`src/rtl/packet_bank_tx_if.sv`:
```
// Bus bundle for packet_bank_tx: start/abort command inputs, SRAM read port
// and the framed serial output. The master modport is the transmitter's view;
// the slave modport is the host/SRAM/receiver view of the same wires.
interface packet_bank_tx_if #(
    parameter int BW_MEM   = 16,
    parameter int MAX_LINE = 256,
    parameter int ADDR_W   = $clog2(MAX_LINE)
) ();
    logic              start;
    logic [ADDR_W:0]   num_words;
    logic              abort;
    logic              mem_rd_en;
    logic [ADDR_W-1:0] mem_addr;
    logic [BW_MEM-1:0] mem_data_in;
    logic              data_out;
    logic              sos;
    logic              eos;
    logic              busy;
    logic              done;

    modport master (
        input  start, num_words, abort, mem_data_in,
        output mem_rd_en, mem_addr, data_out, sos, eos, busy, done
    );

    modport slave (
        output start, num_words, abort, mem_data_in,
        input  mem_rd_en, mem_addr, data_out, sos, eos, busy, done
    );
endinterface

```
`src/rtl/packet_bank_tx.sv`:
```
// packet_bank_tx: serial transmitter for the packet-bank link.
// Reads up to MAX_LINE words from an SRAM with 1-cycle read latency and sends
// them MSB-first on a single wire, framed by a one-cycle sos before the first
// bit and a one-cycle eos after the last bit. Words go out back-to-back: the
// next word is prefetched two bit-times before the end of the current one.
// Optional build macro PACKET_BANK_TX_PARITY_EN appends one even-parity bit
// after every word (S = BW_MEM+1 bit-times per word instead of BW_MEM).
// All outputs are decoded from registers only.
module packet_bank_tx #(
    parameter int BW_MEM   = 16,
    parameter int MAX_LINE = 256,
    parameter int ADDR_W   = $clog2(MAX_LINE)
) (
    input  logic               clk,
    input  logic               reset,
    packet_bank_tx_if.master   bus
);

`ifdef PACKET_BANK_TX_PARITY_EN
    localparam int S = BW_MEM + 1;
`else
    localparam int S = BW_MEM;
`endif
    // Bit index must reach S-1 in either build.
    localparam int IDX_W = $clog2(BW_MEM + 2);
    localparam logic [ADDR_W:0] MAX_WORDS = (ADDR_W + 1)'(MAX_LINE);
    localparam logic [IDX_W-1:0] IDX_LAST     = IDX_W'(S - 1);
    localparam logic [IDX_W-1:0] IDX_PREFETCH = IDX_W'(S - 2);

    typedef enum logic [2:0] {
        ST_IDLE  = 3'd0,
        ST_FETCH = 3'd1,
        ST_SOS   = 3'd2,
        ST_SHIFT = 3'd3,
        ST_EOS   = 3'd4,
        ST_DONE  = 3'd5
    } state_t;

    state_t             state_reg;
    logic [ADDR_W:0]    words_left_reg;   // words not yet read from SRAM
    logic [ADDR_W-1:0]  addr_reg;         // address of the next SRAM read
    logic [BW_MEM-1:0]  shift_reg;
    logic [BW_MEM-1:0]  hold_reg;
    logic               rd_pending_reg;   // a read was issued last cycle
    logic               next_valid_reg;   // a prefetched word follows this one
    logic [IDX_W-1:0]   bit_idx_reg;
    logic               aborted_reg;
`ifdef PACKET_BANK_TX_PARITY_EN
    logic               parity_reg;       // even parity of the word in shift_reg
`endif

    logic               rd_now;
    logic [BW_MEM-1:0]  hold_next;
    logic               data_bit;
    logic [ADDR_W:0]    start_words;

    // A read is issued in FETCH, and in SHIFT two bit-times before the end of
    // a word when more words remain.
    always_comb begin
        rd_now = 1'b0;
        if (state_reg == ST_FETCH) begin
            rd_now = 1'b1;
        end else if (state_reg == ST_SHIFT && bit_idx_reg == IDX_PREFETCH &&
                     words_left_reg != '0) begin
            rd_now = 1'b1;
        end
    end

    // Read data lands in the hold register the cycle after a read; bypass it so
    // the reload at the last bit-time sees the word arriving this cycle.
    assign hold_next   = rd_pending_reg ? bus.mem_data_in : hold_reg;

    // Clamp the requested frame length to the SRAM depth.
    assign start_words = (bus.num_words > MAX_WORDS) ? MAX_WORDS : bus.num_words;

    // Serial data: shift register MSB while shifting (parity bit in its slot).
    always_comb begin
        data_bit = 1'b0;
        if (state_reg == ST_SHIFT) begin
`ifdef PACKET_BANK_TX_PARITY_EN
            if (bit_idx_reg == IDX_LAST) begin
                data_bit = parity_reg;
            end else begin
                data_bit = shift_reg[BW_MEM-1];
            end
`else
            data_bit = shift_reg[BW_MEM-1];
`endif
        end
    end

    assign bus.mem_rd_en = rd_now;
    assign bus.mem_addr  = rd_now ? addr_reg : '0;
    assign bus.data_out  = data_bit;
    assign bus.sos       = (state_reg == ST_SOS);
    assign bus.eos       = (state_reg == ST_EOS);
    assign bus.busy      = (state_reg == ST_FETCH) || (state_reg == ST_SOS) ||
                           (state_reg == ST_SHIFT) || (state_reg == ST_EOS);
    assign bus.done      = (state_reg == ST_DONE);

    // Frame sequencer together with the fetch/shift datapath.
    always_ff @(posedge clk or posedge reset) begin
        if (reset) begin
            state_reg      <= ST_IDLE;
            words_left_reg <= '0;
            addr_reg       <= '0;
            shift_reg      <= '0;
            hold_reg       <= '0;
            rd_pending_reg <= 1'b0;
            next_valid_reg <= 1'b0;
            bit_idx_reg    <= '0;
            aborted_reg    <= 1'b0;
`ifdef PACKET_BANK_TX_PARITY_EN
            parity_reg     <= 1'b0;
`endif
        end else begin
            rd_pending_reg <= rd_now;
            if (rd_pending_reg) begin
                hold_reg <= bus.mem_data_in;
            end
            if (rd_now) begin
                addr_reg       <= addr_reg + ADDR_W'(1);
                words_left_reg <= words_left_reg - (ADDR_W + 1)'(1);
            end

            case (state_reg)
                ST_IDLE: begin
                    if (bus.start && bus.num_words != '0) begin
                        words_left_reg <= start_words;
                        addr_reg       <= '0;
                        next_valid_reg <= 1'b0;
                        aborted_reg    <= 1'b0;
                        state_reg      <= ST_FETCH;
                    end
                end

                ST_FETCH: begin
                    if (bus.abort) begin
                        aborted_reg <= 1'b1;
                        state_reg   <= ST_EOS;
                    end else begin
                        state_reg   <= ST_SOS;
                    end
                end

                ST_SOS: begin
                    if (bus.abort) begin
                        aborted_reg <= 1'b1;
                        state_reg   <= ST_EOS;
                    end else begin
                        shift_reg   <= bus.mem_data_in;
`ifdef PACKET_BANK_TX_PARITY_EN
                        parity_reg  <= ^bus.mem_data_in;
`endif
                        bit_idx_reg <= '0;
                        state_reg   <= ST_SHIFT;
                    end
                end

                ST_SHIFT: begin
                    if (bus.abort) begin
                        aborted_reg <= 1'b1;
                        state_reg   <= ST_EOS;
                    end else if (bit_idx_reg == IDX_LAST) begin
                        if (next_valid_reg) begin
                            shift_reg      <= hold_next;
`ifdef PACKET_BANK_TX_PARITY_EN
                            parity_reg     <= ^hold_next;
`endif
                            bit_idx_reg    <= '0;
                            next_valid_reg <= 1'b0;
                        end else begin
                            state_reg      <= ST_EOS;
                        end
                    end else begin
                        shift_reg   <= {shift_reg[BW_MEM-2:0], 1'b0};
                        bit_idx_reg <= bit_idx_reg + IDX_W'(1);
                        if (rd_now) begin
                            next_valid_reg <= 1'b1;
                        end
                    end
                end

                ST_EOS: begin
                    state_reg <= aborted_reg ? ST_IDLE : ST_DONE;
                end

                ST_DONE: begin
                    state_reg <= ST_IDLE;
                end

                default: begin
                    state_reg <= ST_IDLE;
                end
            endcase
        end
    end

endmodule

```
`src/flat_wrapper.sv`:
```
// flat-port wrapper written by rule: the top's interface ports become plain ports
module packet_bank_tx_flat 
#(
    parameter int BW_MEM   = 16,
    parameter int MAX_LINE = 256,
    parameter int ADDR_W   = $clog2(MAX_LINE)
)
  (clk, reset, bus_start, bus_num_words, bus_abort, bus_mem_data_in, bus_mem_rd_en, bus_mem_addr, bus_data_out, bus_sos, bus_eos, bus_busy, bus_done);
  packet_bank_tx_if #(.BW_MEM(BW_MEM), .MAX_LINE(MAX_LINE), .ADDR_W(ADDR_W)) bus_i ();
  input  logic clk;
  input  logic reset;
  input wire logic [$bits(bus_i.start)-1:0] bus_start;
  input wire logic [$bits(bus_i.num_words)-1:0] bus_num_words;
  input wire logic [$bits(bus_i.abort)-1:0] bus_abort;
  input wire logic [$bits(bus_i.mem_data_in)-1:0] bus_mem_data_in;
  output wire logic [$bits(bus_i.mem_rd_en)-1:0] bus_mem_rd_en;
  output wire logic [$bits(bus_i.mem_addr)-1:0] bus_mem_addr;
  output wire logic [$bits(bus_i.data_out)-1:0] bus_data_out;
  output wire logic [$bits(bus_i.sos)-1:0] bus_sos;
  output wire logic [$bits(bus_i.eos)-1:0] bus_eos;
  output wire logic [$bits(bus_i.busy)-1:0] bus_busy;
  output wire logic [$bits(bus_i.done)-1:0] bus_done;
  assign bus_i.start = bus_start;
  assign bus_i.num_words = bus_num_words;
  assign bus_i.abort = bus_abort;
  assign bus_i.mem_data_in = bus_mem_data_in;
  assign bus_mem_rd_en = bus_i.mem_rd_en;
  assign bus_mem_addr = bus_i.mem_addr;
  assign bus_data_out = bus_i.data_out;
  assign bus_sos = bus_i.sos;
  assign bus_eos = bus_i.eos;
  assign bus_busy = bus_i.busy;
  assign bus_done = bus_i.done;
  packet_bank_tx #(.BW_MEM(BW_MEM), .MAX_LINE(MAX_LINE), .ADDR_W(ADDR_W)) u_core (.clk(clk), .reset(reset), .bus(bus_i));
endmodule
```
`config.mk`:
```
export PLATFORM = asap7
export DESIGN_NAME = packet_bank_tx_flat
export DESIGN_NICKNAME = d
export VERILOG_FILES = /design/src/rtl/packet_bank_tx_if.sv /design/src/rtl/packet_bank_tx.sv /design/src/flat_wrapper.sv
export SDC_FILE = /design/constraint.sdc
export NUM_CORES = 1
export LEC_CHECK = 0
export BUFFER_PORTS_ARGS = -buffer_cell BUFx2_ASAP7_75t_R
export CAP_MARGIN = 20
export CORE_MARGIN = 2
export CORE_UTILIZATION = 53
export CORNER = TC
export DETAILED_ROUTE_END_ITERATION = 7
export GPL_TIMING_DRIVEN = 0
export PLACE_DENSITY = 0.89
export SYNTH_ARGS = -nofsm -noshare
export SYNTH_HDL_FRONTEND = slang
export SYNTH_SLANG_ARGS = --single-unit
```
`constraint.sdc`:
```
# times in ps, capacitances in fF
create_clock -name clk -period 275 [get_ports clk]
set_clock_uncertainty 15 [all_clocks]
set_input_delay 0 -clock clk [delete_from_list [all_inputs] [get_ports clk]]
set_output_delay 0 -clock clk [all_outputs]
set_load 0.5 [all_outputs]
```
; After elaboration in Yosys (flattened, before gate mapping)
; Cells that the tools add are included.
[classes]
div_mod_pow = 0
bitwise_logic = 0
n_reduce_logical = 17
multipliers = 0
magnitude_cmp = 1
muxes = 37
shift = 0
add_sub_neg = 3
n_eq_ne = 15
[ops]
columns = cell, n
row1 = 2-to-1 mux 16 bit, 5
row2 = 2-to-1 mux 9 bit, 4
row3 = 2-to-1 mux 8 bit, 4
row4 = case mux 16 bit (2 select lines), 1
row5 = 2-to-1 mux 3 bit, 7
row6 = 2-to-1 mux 5 bit, 4
row7 = nonzero test 9 bit, 2
row8 = case mux 3 bit (5 select lines), 1
row9 = "== test 5 x 4 -> 1 bit, second input constant", 2
row10 = case mux 5 bit (2 select lines), 1
row11 = "greater-than comparator 9 bit, second input constant", 1
row12 = "subtractor 9 x 1 -> 9 bit, second input constant", 1
row13 = "adder 8 x 1 -> 8 bit, second input constant", 1
row14 = 2-to-1 mux 1 bit, 8
row15 = AND reduction 4 bit, 2
row16 = "== test 3 x 2 -> 1 bit, second input constant", 2
row17 = "== test 3 bit, second input constant", 2
row18 = "inequality test 3 x 2 -> 1 bit, second input constant", 2
row19 = "inequality test 3 bit, second input constant", 2
row20 = AND reduction 3 bit, 2
row21 = nonzero test 2 bit, 3
row22 = "adder 5 x 1 -> 5 bit, second input constant", 1
row23 = "inequality test 2 x 1 -> 1 bit, second input constant", 2
row24 = "inequality test 2 bit, second input constant", 2
row25 = 6 further kinds, 11
[totals]
mem_count = 0
romBits = 0
reg_bits = 60
output_inout_bits = 14
in_bits = 29
ramBits = 0
word_cells = 82
latchBits = 0

; Longest topological paths before layout
; Gate-level depths: netlist of the first run.
[logic_depth]
ltp_word = 9
mapped_depth = 7
ltp_nobuf = 6

; Worst setup path before layout of the first run
; OpenSTA, ideal clock, no wires.
[synth_timing]
path_type = reg-to-reg
from = register u_core.bit_idx_reg[0]
to = register u_core.shift_reg[10]
n_path_buf = 1
path_slack_ps = -28.7
required_time_ps = 241.0
synth_period_minus_slack_ps = 303.7
stages_incl_launch_ff = 6
arrival_time_ps = 269.7
setup_time_ps = 19.0
cell_sequence = DFFASRHQNx1 > OR4x1 > OR4x2 > NAND2x2 > BUFx6f > OA31x2
[synth_via]
elab_chain_len = 4
elab_cells_between_ends = 6
cone_classes = eq/ne (2) / mux (3) / reduce/logical (1)
[synth_rtl]
columns = element, line_no
row1 = start: declaration, packet_bank_tx.sv:46  ; logic [IDX_W-1:0] bit_idx_reg;
row2 = start signal: assignment, packet_bank_tx.sv:177  ; bit_idx_reg <= bit_idx_reg + IDX_W'(1);
row3 = == test 5 x 4 -> 1 bit (*), packet_bank_tx.sv:164  ; end else if (bit_idx_reg == IDX_LAST) begin
row4 = 2-to-1 mux 16 bit, packet_bank_tx.sv:164
row5 = 2-to-1 mux 16 bit, packet_bank_tx.sv:161  ; if (bus.abort) begin
row6 = case mux 16 bit (2 select lines), packet_bank_tx.sv:126  ; case (state_reg)
row7 = end signal: assignment, packet_bank_tx.sv:151  ; shift_reg <= bus.mem_data_in;
row8 = end signal: assignment, packet_bank_tx.sv:166  ; shift_reg <= hold_next;
row9 = end signal: assignment, packet_bank_tx.sv:176  ; shift_reg <= {shift_reg[BW_MEM-2:0], 1'b0};
row10 = end: declaration, packet_bank_tx.sv:42  ; logic [BW_MEM-1:0] shift_reg;
; Mark *: on every way between the ends. The rest lies on a longest branch, timed or not. The select of a mux whose other input is x is not followed.
; A chain may end at the register's enable or synchronous reset.

; Worst setup path in the final report of the first run
[layout_timing]
from = register u_core.bit_idx_reg[3]
to = register u_core.shift_reg[3]
; Same word-level chain as after synthesis.

==> metrics.md, run 1 <==
| Metric | Value |
|---|---|
| Vias in the first global route | 4,247 |
| Vias/cell | around 6.6 |
| Worst Path Max Fanout | 6 |
| Final setup TNS | -1532 ps |
| Worst Hold Class | in2reg |
| Critical path required time | between 300 and 400 ps |
| Leakage Power | ~0.061 uW |
| Drt first pass iters | 4 |
| Total chip power | 1550 uW |
| Die H | between 10 and 15 um |
| M2 GRT Util | 15.97% |
| Worst-path clk slew | around 34 ps |
| CTS Sinks | 60 |
| Most common cell after layout, fill and taps aside | BUFx2 |
| M3 Track Usage GR | between 10% and 20% |
| Share of cells above drive strength 1 | 53.61% |
| Worst skew pair latency | 63 ps |
| Diode count | 0 |
| Drt initial violations | about 130 |
| Non-filler instance count after layout | 680 |
| Total number of vias | 4,499 |
| WL/cell | ~2.0 um |
| Sw Share | a little under two fifths |
| Rel. slew slack | 79.21% |
| Failing checks | negative setup slack |
| DP HPWL | roughly 800 um |
| Critical Path AT | between 300 and 400 ps |
| Adder-cell area share of the yosys netlist | less than 1% |
| GR peak layer | M3 |
| Setup WS post-layout | -39.97 ps |
| Antenna Violating Nets Remaining | 0 |
| Proportion of power drawn by the clock network | 12.1% |
| GRT Overall Usage | 8.169% |
| Fmax | about 3.2 GHz |
| Final period demand of the worst path | around 310 ps |
| NetSw | approximately 580 uW |
| First-pass GRT wire length | about 2100 um |
| Pwr dens | 20,670 nW/um^2 |
| Row Count | 35 |
| DR DRC count | 0 |
| Flop pwr share | roughly 31% |
| Comb power frac | 56.7% |
| Max Cap Violations | 0 |
| Placed Instances | between 500 and 600 |
| Final hold vios | 0 |
| Die Wd | roughly 14 um |
| Run status | finished with violations |
| Compound-Gate Fraction of Synth Area | a little under a quarter |
| CP Capture Type | flip-flop |
| Post-route clock period utilization | 114.5% |
| Total congestion overflow | 0 |
| VDD IR max | between 7 and 8 mV |
| Element type at the critical path start | flip-flop |
| Synth Register Bits | 60 |
| Slew @ Worst Pin | ~67 ps |
| Largest family of logic cells by synthesized area | simple AND/OR/NAND/NOR gates |
| Syn_area_per_cell | about 0.15 sq um |
| Die area | ~190 sq um |
| Yosys Warn Count | 1 |
| Unrepaired setup endpoints after global routing | true |
| Setup CP Type | reg2reg |
| NumNets Final | 634 |
| XOR/XNOR share of the synthesized area | approximately 1.6% |
| Grt M4 use | 2.285% |
| Final setup fails | 49 |
| Routability cong. | around 0.55 |
| H-tree depth reported by CTS | 3 |
| Finished Core Util | just over 80% |
| Area of the core | roughly 92 sq um |
| Mapped Cells | 340 |
| Most frequent cells in the layout | BUFx2 (160), DFFASRHQNx1 (60), TIEHIx1 (60) |
| Synth Cell Area | 51.25 sq um |
| CTS root buf | BUFx2 |
| Post-synthesis simple-gate area fraction | about 25% |
| Largest net degree at the start of global routing | 25 |
| Final Max Tran Viols | 0 |
| PortBufs | 42 |
| Total Wirelength | approximately 1300 um |
| Clock buffer depth | 2 |
| CTS tree | built |
| Sequential fraction of the synthesis area | ~44% |
| Number of CTS-inserted buffers | 9 |
| Internal power | between 900 and 1000 uW |
| Starting density of the core | 55.49% |
| IO Pins | 43 |
| Area Overhead vs Synth | 46.34% |
| Unique masters post-synth | 34 |
[worst max-delay path, stage by stage, from the launching register on]
cell	delay, ps
DFFASRHQNx1	76
OR4x1	52
OR4x2	50
NAND2x2	30
BUFx6f	29
BUFx12f	19
NAND2x1	8
OA31x2	26
[kinds of logic (layout without fill, tap and decap cells)]
kind of cell               Yosys count  in the layout
and+or+nand+nor                    142            142
xor gates and xnor gates             5              5
buffers and inverters               42            253
DFF                                 60             60
adders and majority gates            1              1
AOI/OAI and AO/OA                   89             89
other                                1             60
[metrics by stage]
step                cell area (sq um)  hold slack, ps  setup WS (ps)
finish                          75.00           5.905         -39.97
CTS                             73.31          0.2051         -37.34
floorplan                       54.05          -9.453         -27.18
global route                    75.00           1.074         -48.99
detailed placement              59.69           6.433         -48.53
global placement                59.15           10.44         -45.47
[power by group through the flow]
stage / Combinational [uW] / Clock [uW] / Sequential, uW
floorplan: 518 / 0 / 487
global placement: 585 / 0 / 498
detailed placement: 601 / 0 / 501
CTS: 796 / 185 / 479
global route: 910 / 198 / 490
finish: 880 / 187 / 483
[layout make-up]
class	count	area, sq um
Sequential cell	60	22.74
Buffer	15	1.983
Fill cell	357	17.36
Inverter	25	1.210
Multi-Input combinational cell	237	26.30
Timing Repair Buffer	197	16.52
Tie cell	60	2.624
Clock inverter	2	0.1604
Tap cell	70	2.041
Clock buffer	14	1.414
[repair_timing]
action | CTS | global route
pin swaps | 10 | 14
resized for setup | 44 | 28
cloned | 4 | 2
endpoints found under the hold margin | 106 | 2
setup buffers | 30 | 11
endpoints found under the setup margin | 49 | 50
hold buffers | 108 | 2
[synthesized netlist by cell type]
library cell / n / area (sq um)
BUFx2: 11 / 0.8019
OR4x1: 9 / 0.9185
AOI211x1: 1 / 0.1750
AND2x2: 27 / 2.362
BUFx6f: 4 / 0.5832
OA31x2: 15 / 3.281
MAJx2: 1 / 0.1312
XNOR2x2: 5 / 0.8019
OAI22x1: 1 / 0.1458
OR2x2: 5 / 0.4374
NAND2x2: 1 / 0.1458
AND4x1: 5 / 0.5103
AO221x1: 5 / 0.7290
INVx3: 1 / 0.07290
OR4x2: 1 / 0.1166
OA211x2: 24 / 2.799
DFFASRHQNx1: 60 / 22.74
AO21x1: 6 / 0.5249
NAND2x1: 52 / 4.549
AOI21x1: 4 / 0.4666
AND3x1: 18 / 1.575
OA21x2: 4 / 0.4082
OA33x2: 1 / 0.1458
AOI22x1: 1 / 0.1458
AND5x1: 1 / 0.1166
AO22x1: 1 / 0.1312
OAI21x1: 23 / 2.683
NOR2x1: 14 / 1.225
INVx1: 24 / 1.050
AO32x1: 2 / 0.2333
BUFx3: 2 / 0.1750
AO31x2: 1 / 0.2333
OR3x1: 9 / 0.7873
TIEHIx1: 1 / 0.04374
[path summary, 6_finish.rpt]
kind                                                 endpoint  slack, ps                               from  cells after the start
setup / recovery              u_core.shift_reg[3]$_DFFE_PP0P_        -40  u_core.bit_idx_reg[3]$_DFFE_PP0P_                      7
hold / removal                  u_core.hold_reg[12]$_DFF_PP0_          6                bus_mem_data_in[12]                      7
setup reg to reg              u_core.shift_reg[3]$_DFFE_PP0P_        -40  u_core.bit_idx_reg[3]$_DFFE_PP0P_                      7
hold reg to reg                  u_core.addr_reg[6]$_DFF_PP0_         46       u_core.addr_reg[6]$_DFF_PP0_                      1
max in group asynchronous  u_core.words_left_reg[4]$_DFF_PP0_        186                              reset                      7
min in group asynchronous     u_core.shift_reg[8]$_DFFE_PP0P_         11                              reset                      7
[routing by layer]
layer	wire length (um)	up-vias
M7	0	-
M6	0	0
M5	44	0
M4	137	58
M3	752	331
M2	411	2449
M1	-	1661
Power figures use the tool's default switching activity.
==> run 2: changes to the inputs <==
CORE_UTILIZATION = 45   (was 53)
PLACE_DENSITY = 0.79   (was 0.89)
==> run 2 against run 1 <==
Effect of this change:
- the run still ends with negative setup slack unresolved
- global-route usage down 0.85 points
- setup slack worse by 3.0 ps
- flip-flop and latch count unchanged
- core utilization down 12 points
- power down 2.8%
- register-to-register slack about the same
- combinational power down 3.2%
- critical path depth unchanged
- cell area down 0.51%
- first-iteration DRC count down 31%
- worst hold slack worse by 3.0 ps
- largest power group unchanged
- sequential share of layout area up 0.15 points
==> metrics.md, run 2 (synthesis gave the netlist of run 1 again) <==
| Metric | Value |
|---|---|
| First-pass GRT wire length | 2086 um |
| Final Max Tran Viols | 0 |
| Post-route clock period utilization | 115.6% |
| Total congestion overflow | 0 |
| Final period demand of the worst path | ~320 ps |
| Critical Path AT | between 300 and 400 ps |
| DRT M2 WL | about 440 um |
| VDD IR max | 8.506 mV |
| Max Cap Violations | 0 |
| Worst-path clk slew | 38 ps |
| Row Count | 38 |
| Antenna Violating Nets Remaining | 0 |
| Critical path required time | between 200 and 300 ps |
| Vias in the first global route | roughly 4,400 |
| Critical-path cell list | AND4x1 -> AND3x1 -> OA33x2 -> BUFx6f -> BUFx6f -> NOR2x1 -> BUFx3 |
| Rel. slew slack | approximately four fifths |
| M3 Routed Length | approximately 710 um |
| Share of cells above drive strength 1 | a little over half |
| CTS Sinks | 60 |
| CP bufs+invs | 3 |
| Final hold vios | 0 |
| GRT Overall Usage | around 7.3% |
| NumNets Final | approximately 630 |
| Total Wirelength | 1295 um |
| Area of the core | between 100 and 150 sq um |
| Worst Path Max Fanout | 4 |
| Area Overhead vs Synth | 45.60% |
| Largest net degree at the start of global routing | 26 |
| PortBufs | 42 |
| Dpl cell area | around 60 sq um |
| Vias/cell | between 6 and 7 |
| Top Layer Used | M7 |
| CP max stage delay | between 70 and 80 ps |
| WL/cell | ~1.9 um |
| Element type at the critical path start | flip-flop |
| IO Pins | 43 |
| Leakage Power | 0.05933 uW |
| Die H | about 15 um |
| DR DRC count | 0 |
| Final Cell Area | approximately 75 sq um |
| Setup CP Type | reg2out |
| Number of CTS-inserted buffers | 9 |
| H-tree depth reported by CTS | 3 |
| Die Wd | roughly 15 um |
| Pwr dens | a little over 20,000 nW/um^2 |
| Fmax | ~3.1 GHz |
| Failing checks | negative setup slack |
| Top Family by Delay on Critical Path | simple AND/OR/NAND/NOR gates |
| Final setup fails | 50 |
| Worst Hold Class | in2reg |
| Worst skew pair latency | approximately 65 ps |
| Drt initial violations | 92 |
| Most frequent cells in the layout | BUFx2 (161), DFFASRHQNx1 (60), TIEHIx1 (60) |
| Slew @ Worst Pin | between 60 and 70 ps |
| Slowest-stage cell, CP | DFFASRHQNx1 |
| DR WL M4 | 113 um |
| Most common cell after layout, fill and taps aside | BUFx2 |
| DP HPWL | 796.1 um |
| Finished Core Util | between 60 and 70% |
| Setup WS post-layout | -42.92 ps |
| Clock buffer depth | 2 |
| CTS root buf | BUFx2 |
| CP Capture Type | output pin |
| Final setup TNS | -1658 ps |
| Total number of vias | 4,481 |
| Die area | about 220 sq um |
| Diode count | 0 |
| Run status | finished with violations |
| Unrepaired setup endpoints after global routing | true |
| CTS tree | built |
| Drt first pass iters | 4 |
| Starting density of the core | a little under half |
| Top cell by count, worst path | BUFx6f |
| Routability cong. | 0.5434 |
-- run 2: changes by cell type in the layout (fill, tap and decap cells not counted), sizes merged --
cell and change:
INV +3, BUF -3
-- run 2: timing repair --
action,CTS,global route
pin swaps,19,5
resized for setup,45,14
hold endpoints to repair,107,12
hold buffers,111,2
gates cloned,5,2
endpoints found under the setup margin,50,52
setup buffers,27,6
-- run 2: cell type report --
| cell class | instances | area, sq um |
|---|---|---|
| Tie cell | 60 | 2.624 |
| Inverter | 25 | 1.210 |
| Clock buffer | 11 | 1.035 |
| Clock inverter | 5 | 0.4082 |
| Fill cell | 477 | 33.97 |
| Timing Repair Buffer | 196 | 16.18 |
| Multi-Input combinational cell | 237 | 26.24 |
| Tap cell | 76 | 2.216 |
| Sequential cell | 60 | 22.74 |
| Buffer | 16 | 1.954 |
-- run 2: through the flow --
stage	setup WS (ps)	hold slack [ps]	std cells	power [uW]
CTS	-38.91	1.669	678	1463
global placement	-47.11	10.37	517	1088
global route	-55.27	0.2271	686	1552
finish	-42.92	2.917	686	1507
floorplan	-27.18	-9.453	399	1006
detailed placement	-48.84	2.852	519	1102
-- run 2: worst paths after layout --
check | from | to | slack [ps] | cells past startpoint
min in group asynchronous | reset | u_core.addr_reg[3]$_DFF_PP0_ | 21 | 8
max | u_core.words_left_reg[0]$_DFF_PP0_ | bus_mem_addr[4] | -43 | 7
min reg2reg | u_core.next_valid_reg$_DFFE_PP0P_ | u_core.next_valid_reg$_DFFE_PP0P_ | 47 | 1
max in group asynchronous | reset | u_core.hold_reg[0]$_DFF_PP0_ | 166 | 9
min | bus_start | u_core.words_left_reg[8]$_DFF_PP0_ | 3 | 6
max reg2reg | u_core.state_reg[0]$_DFFE_PP0P_ | u_core.shift_reg[7]$_DFFE_PP0P_ | -40 | 6
-- run 2: power by group --
part | switching (uW) | internal, uW
Combinational | 378 | 474
Clock | 106 | 68.4
Sequential | 86.0 | 395
Total | 570 | 937
-- run 2: tightest hold or removal path, cell delays in order --
cell	delay [ps]
BUFx2	15
BUFx2	18
AND3x2	20
AND2x4	24
NOR2x1	13
AOI21x1	10
-- run 2: routing by layer --
| layer | vias up | GRT usage (%) |
|---|---|---|
| M7 | - | 0.1344 |
| M6 | 2 | 0 |
| M5 | 2 | 2.074 |
| M4 | 34 | 1.769 |
| M3 | 300 | 16.61 |
| M2 | 2482 | 14.66 |
| M1 | 1661 | - |
==> run 3: changes to the inputs <==
clock period = 290 ps   (was 275 ps; I/O delays follow)
==> run 3 against run 2 <==
Effect of this change:
- the flow still finishes with violations (negative setup slack)
- cell area down 0.53%
- clock power down 2%
- critical path depth unchanged
- sequential share of layout area up 0.16 points
- via count down 3.4%
- largest cell class unchanged
- routed wire length down 5.8%
- non-clock buffer count up 2
- global-route usage down 0.44 points
- critical endpoint is now bus_mem_addr[6]
- setup slack better by 13 ps
- die area unchanged
- worst hold slack better by 1.6 ps
- combinational power down 12%
==> metrics.md, run 3 (synthesis gave the netlist of run 1 again) <==
| Metric | Value |
|---|---|
| Run status | finished with violations |
| Failing checks | negative setup slack |
| DR DRC count | 0 |
| IO Pins | 43 |
| Final setup fails | ~40 |
| Reg2reg start | u_core.bit_idx_reg[0]$_DFFE_PP0P_ |
| PortBufs | 42 |
| Total Wirelength | 1220 um |
| Antenna Violating Nets Remaining | 0 |
| Pwr dens | 18,560 nW/um^2 |
| Fmax | ~3.1 GHz |
| Final period demand of the worst path | 319.5 ps |
| Slowest-stage cell, CP | DFFASRHQNx1 |
| Worst Hold Class | in2async |
| Row Count | 38 |
| M2 GRT Util | about 15% |
| R2R Setup Slk | -23 ps |
| Leakage Power | 0.05901 uW |
| Total chip power | between 1000 and 1500 uW |
| Worst Path Max Fanout | 5 |
| Share of cells above drive strength 1 | 53.03% |
| H-tree depth reported by CTS | 3 |
| CTS root buf | BUFx2 |
| Worst-path clk slew | 35 ps |
| Critical path required time | 275 ps |
| Dpl ws | -34.45 ps |
| NumNets Final | 636 |
| Most common cell after layout, fill and taps aside | BUFx2 |
| Die H | 14.67 um |
| Non-filler instance count after layout | about 700 |
| CP bufs+invs | 3 |
| Final Max Tran Viols | 0 |
| M3 Track Usage GR | around 15% |
| DP HPWL | about 770 um |
| VDD IR max | slightly below 8 mV |
| CTS Sinks | 60 |
| Post-route clock period utilization | 110.2% |
| Slew @ Worst Pin | around 64 ps |
| First-pass GRT wire length | ~2000 um |
| R2R cell count | 6 |
| Diode count | 0 |
| Routability cong. | roughly 0.55 |
| Area Overhead vs Synth | 44.84% |
| Setup WS post-layout | -29.52 ps |
| Rel. slew slack | between 80% and 90% |
| GR peak layer | M2 |
| Die area | around 220 sq um |
| Number of CTS-inserted buffers | 9 |
| Placed Instances | 519 |
| Max Cap Violations | 0 |
| GRT Overall Usage | under 10% |
| Total congestion overflow | 0 |
| Vias/cell | between 6 and 7 |
| # fillers | 538 |
| Critical-path cell list | AND4x2 -> AND3x1 -> OA33x2 -> BUFx6f -> BUFx12f -> NOR2x1 -> BUFx3 |
| Most frequent cells in the layout | BUFx2 (175), DFFASRHQNx1 (60), TIEHIx1 (60) |
| Drt first pass iters | 4 |
| CP Capture Type | output pin |
| Critical Path AT | between 300 and 400 ps |
| Final hold vios | 0 |
| Die Wd | 14.67 um |
| Vias in the first global route | between 4,000 and 5,000 |
| CTS tree | built |
| Clock buffer depth | 2 |
| Total number of vias | roughly 4,300 |
| Grt M4 use | under 10% |
| Unrepaired setup endpoints after global routing | true |
| Largest net degree at the start of global routing | 28 |
| Element type at the critical path start | flip-flop |
| Worst path depth | 7 |
| Worst skew pair latency | between 60 and 70 ps |
| Starting density of the core | 47.19% |
| WL/cell | 1.776 um |
| Drt initial violations | about 130 |
| Top Family by Delay on Critical Path | simple AND/OR/NAND/NOR gates |
| Setup CP Type | reg2out |
| WHS | 4.490 ps |
| Area of the core | around 110 sq um |
| CP max stage delay | about 70 ps |
| Reg-to-Reg End | u_core.shift_reg[1]$_DFFE_PP0P_ |
-- run 3: layer usage --
metal  wire length (um)  up-vias  share of wire (%)
M6                    0        0                  0
M5                   36        0                3.0
M2                  432     2372                 35
M7                    0        -                  0
M4                  123       34                 10
M1                    -     1664                  -
M3                  628      257                 51
-- run 3: through the flow --
step / TNS (ps) / cell area (sq um) / utilization [%]
after floorplan: -197.4 / 53.83 / -
after global placement: -588.8 / 59.11 / 54.43
after detailed placement: -641.7 / 59.76 / 55.03
after CTS: -915.1 / 73.12 / 67.33
after global routing: -1136 / 74.23 / 68.35
final: -800.1 / 74.23 / 68.35
-- run 3: repair_timing --
action	CTS	global route
pin swaps	13	6
endpoints found under the hold margin	107	6
cloned	6	0
endpoints found under the setup margin	45	47
gates resized for setup	44	10
hold buffers	113	11
setup buffers	21	4
-- run 3: area by class of cell --
class / count / area [sq um] / area share, %
clock buffer: 13 / 1.312 / 1.768
sequential: 60 / 22.74 / 30.64
inverter: 25 / 1.196 / 1.611
timing repair buffer: 198 / 16.04 / 21.61
multi-input combinational: 237 / 26.05 / 35.10
tie: 60 / 2.624 / 3.536
tap: 76 / 2.216 / 2.986
clock inverter: 2 / 0.1895 / 0.2554
buffer: 16 / 1.852 / 2.495
-- run 3: worst max-delay path by stage --
stage	startpoint	endpoint
finish	u_core.words_left_reg[2]$_DFF_PP0_	bus_mem_addr[6]
global placement	u_core.bit_idx_reg[0]$_DFFE_PP0P_	u_core.shift_reg[7]$_DFFE_PP0P_
CTS	u_core.words_left_reg[2]$_DFF_PP0_	bus_mem_addr[0]
floorplan	u_core.bit_idx_reg[0]$_DFFE_PP0P_	u_core.shift_reg[10]$_DFFE_PP0P_
global route	u_core.words_left_reg[2]$_DFF_PP0_	bus_mem_addr[2]
detailed placement	u_core.bit_idx_reg[0]$_DFFE_PP0P_	u_core.shift_reg[6]$_DFFE_PP0P_
-- run 3: worst min-delay path, stage by stage --
cell	delay, ps
BUFx2	15
BUFx2	17
BUFx2	17
BUFx2	17
BUFx2	18
INVx2	6
BUFx2	29
-- run 3: power breakdown --
| part | total (uW) | internal, uW | switching, uW |
|---|---|---|---|
| clock | 170 | 78.3 | 92.0 |
| sequential | 456 | 375 | 80.7 |
| combinational | 752 | 411 | 341 |
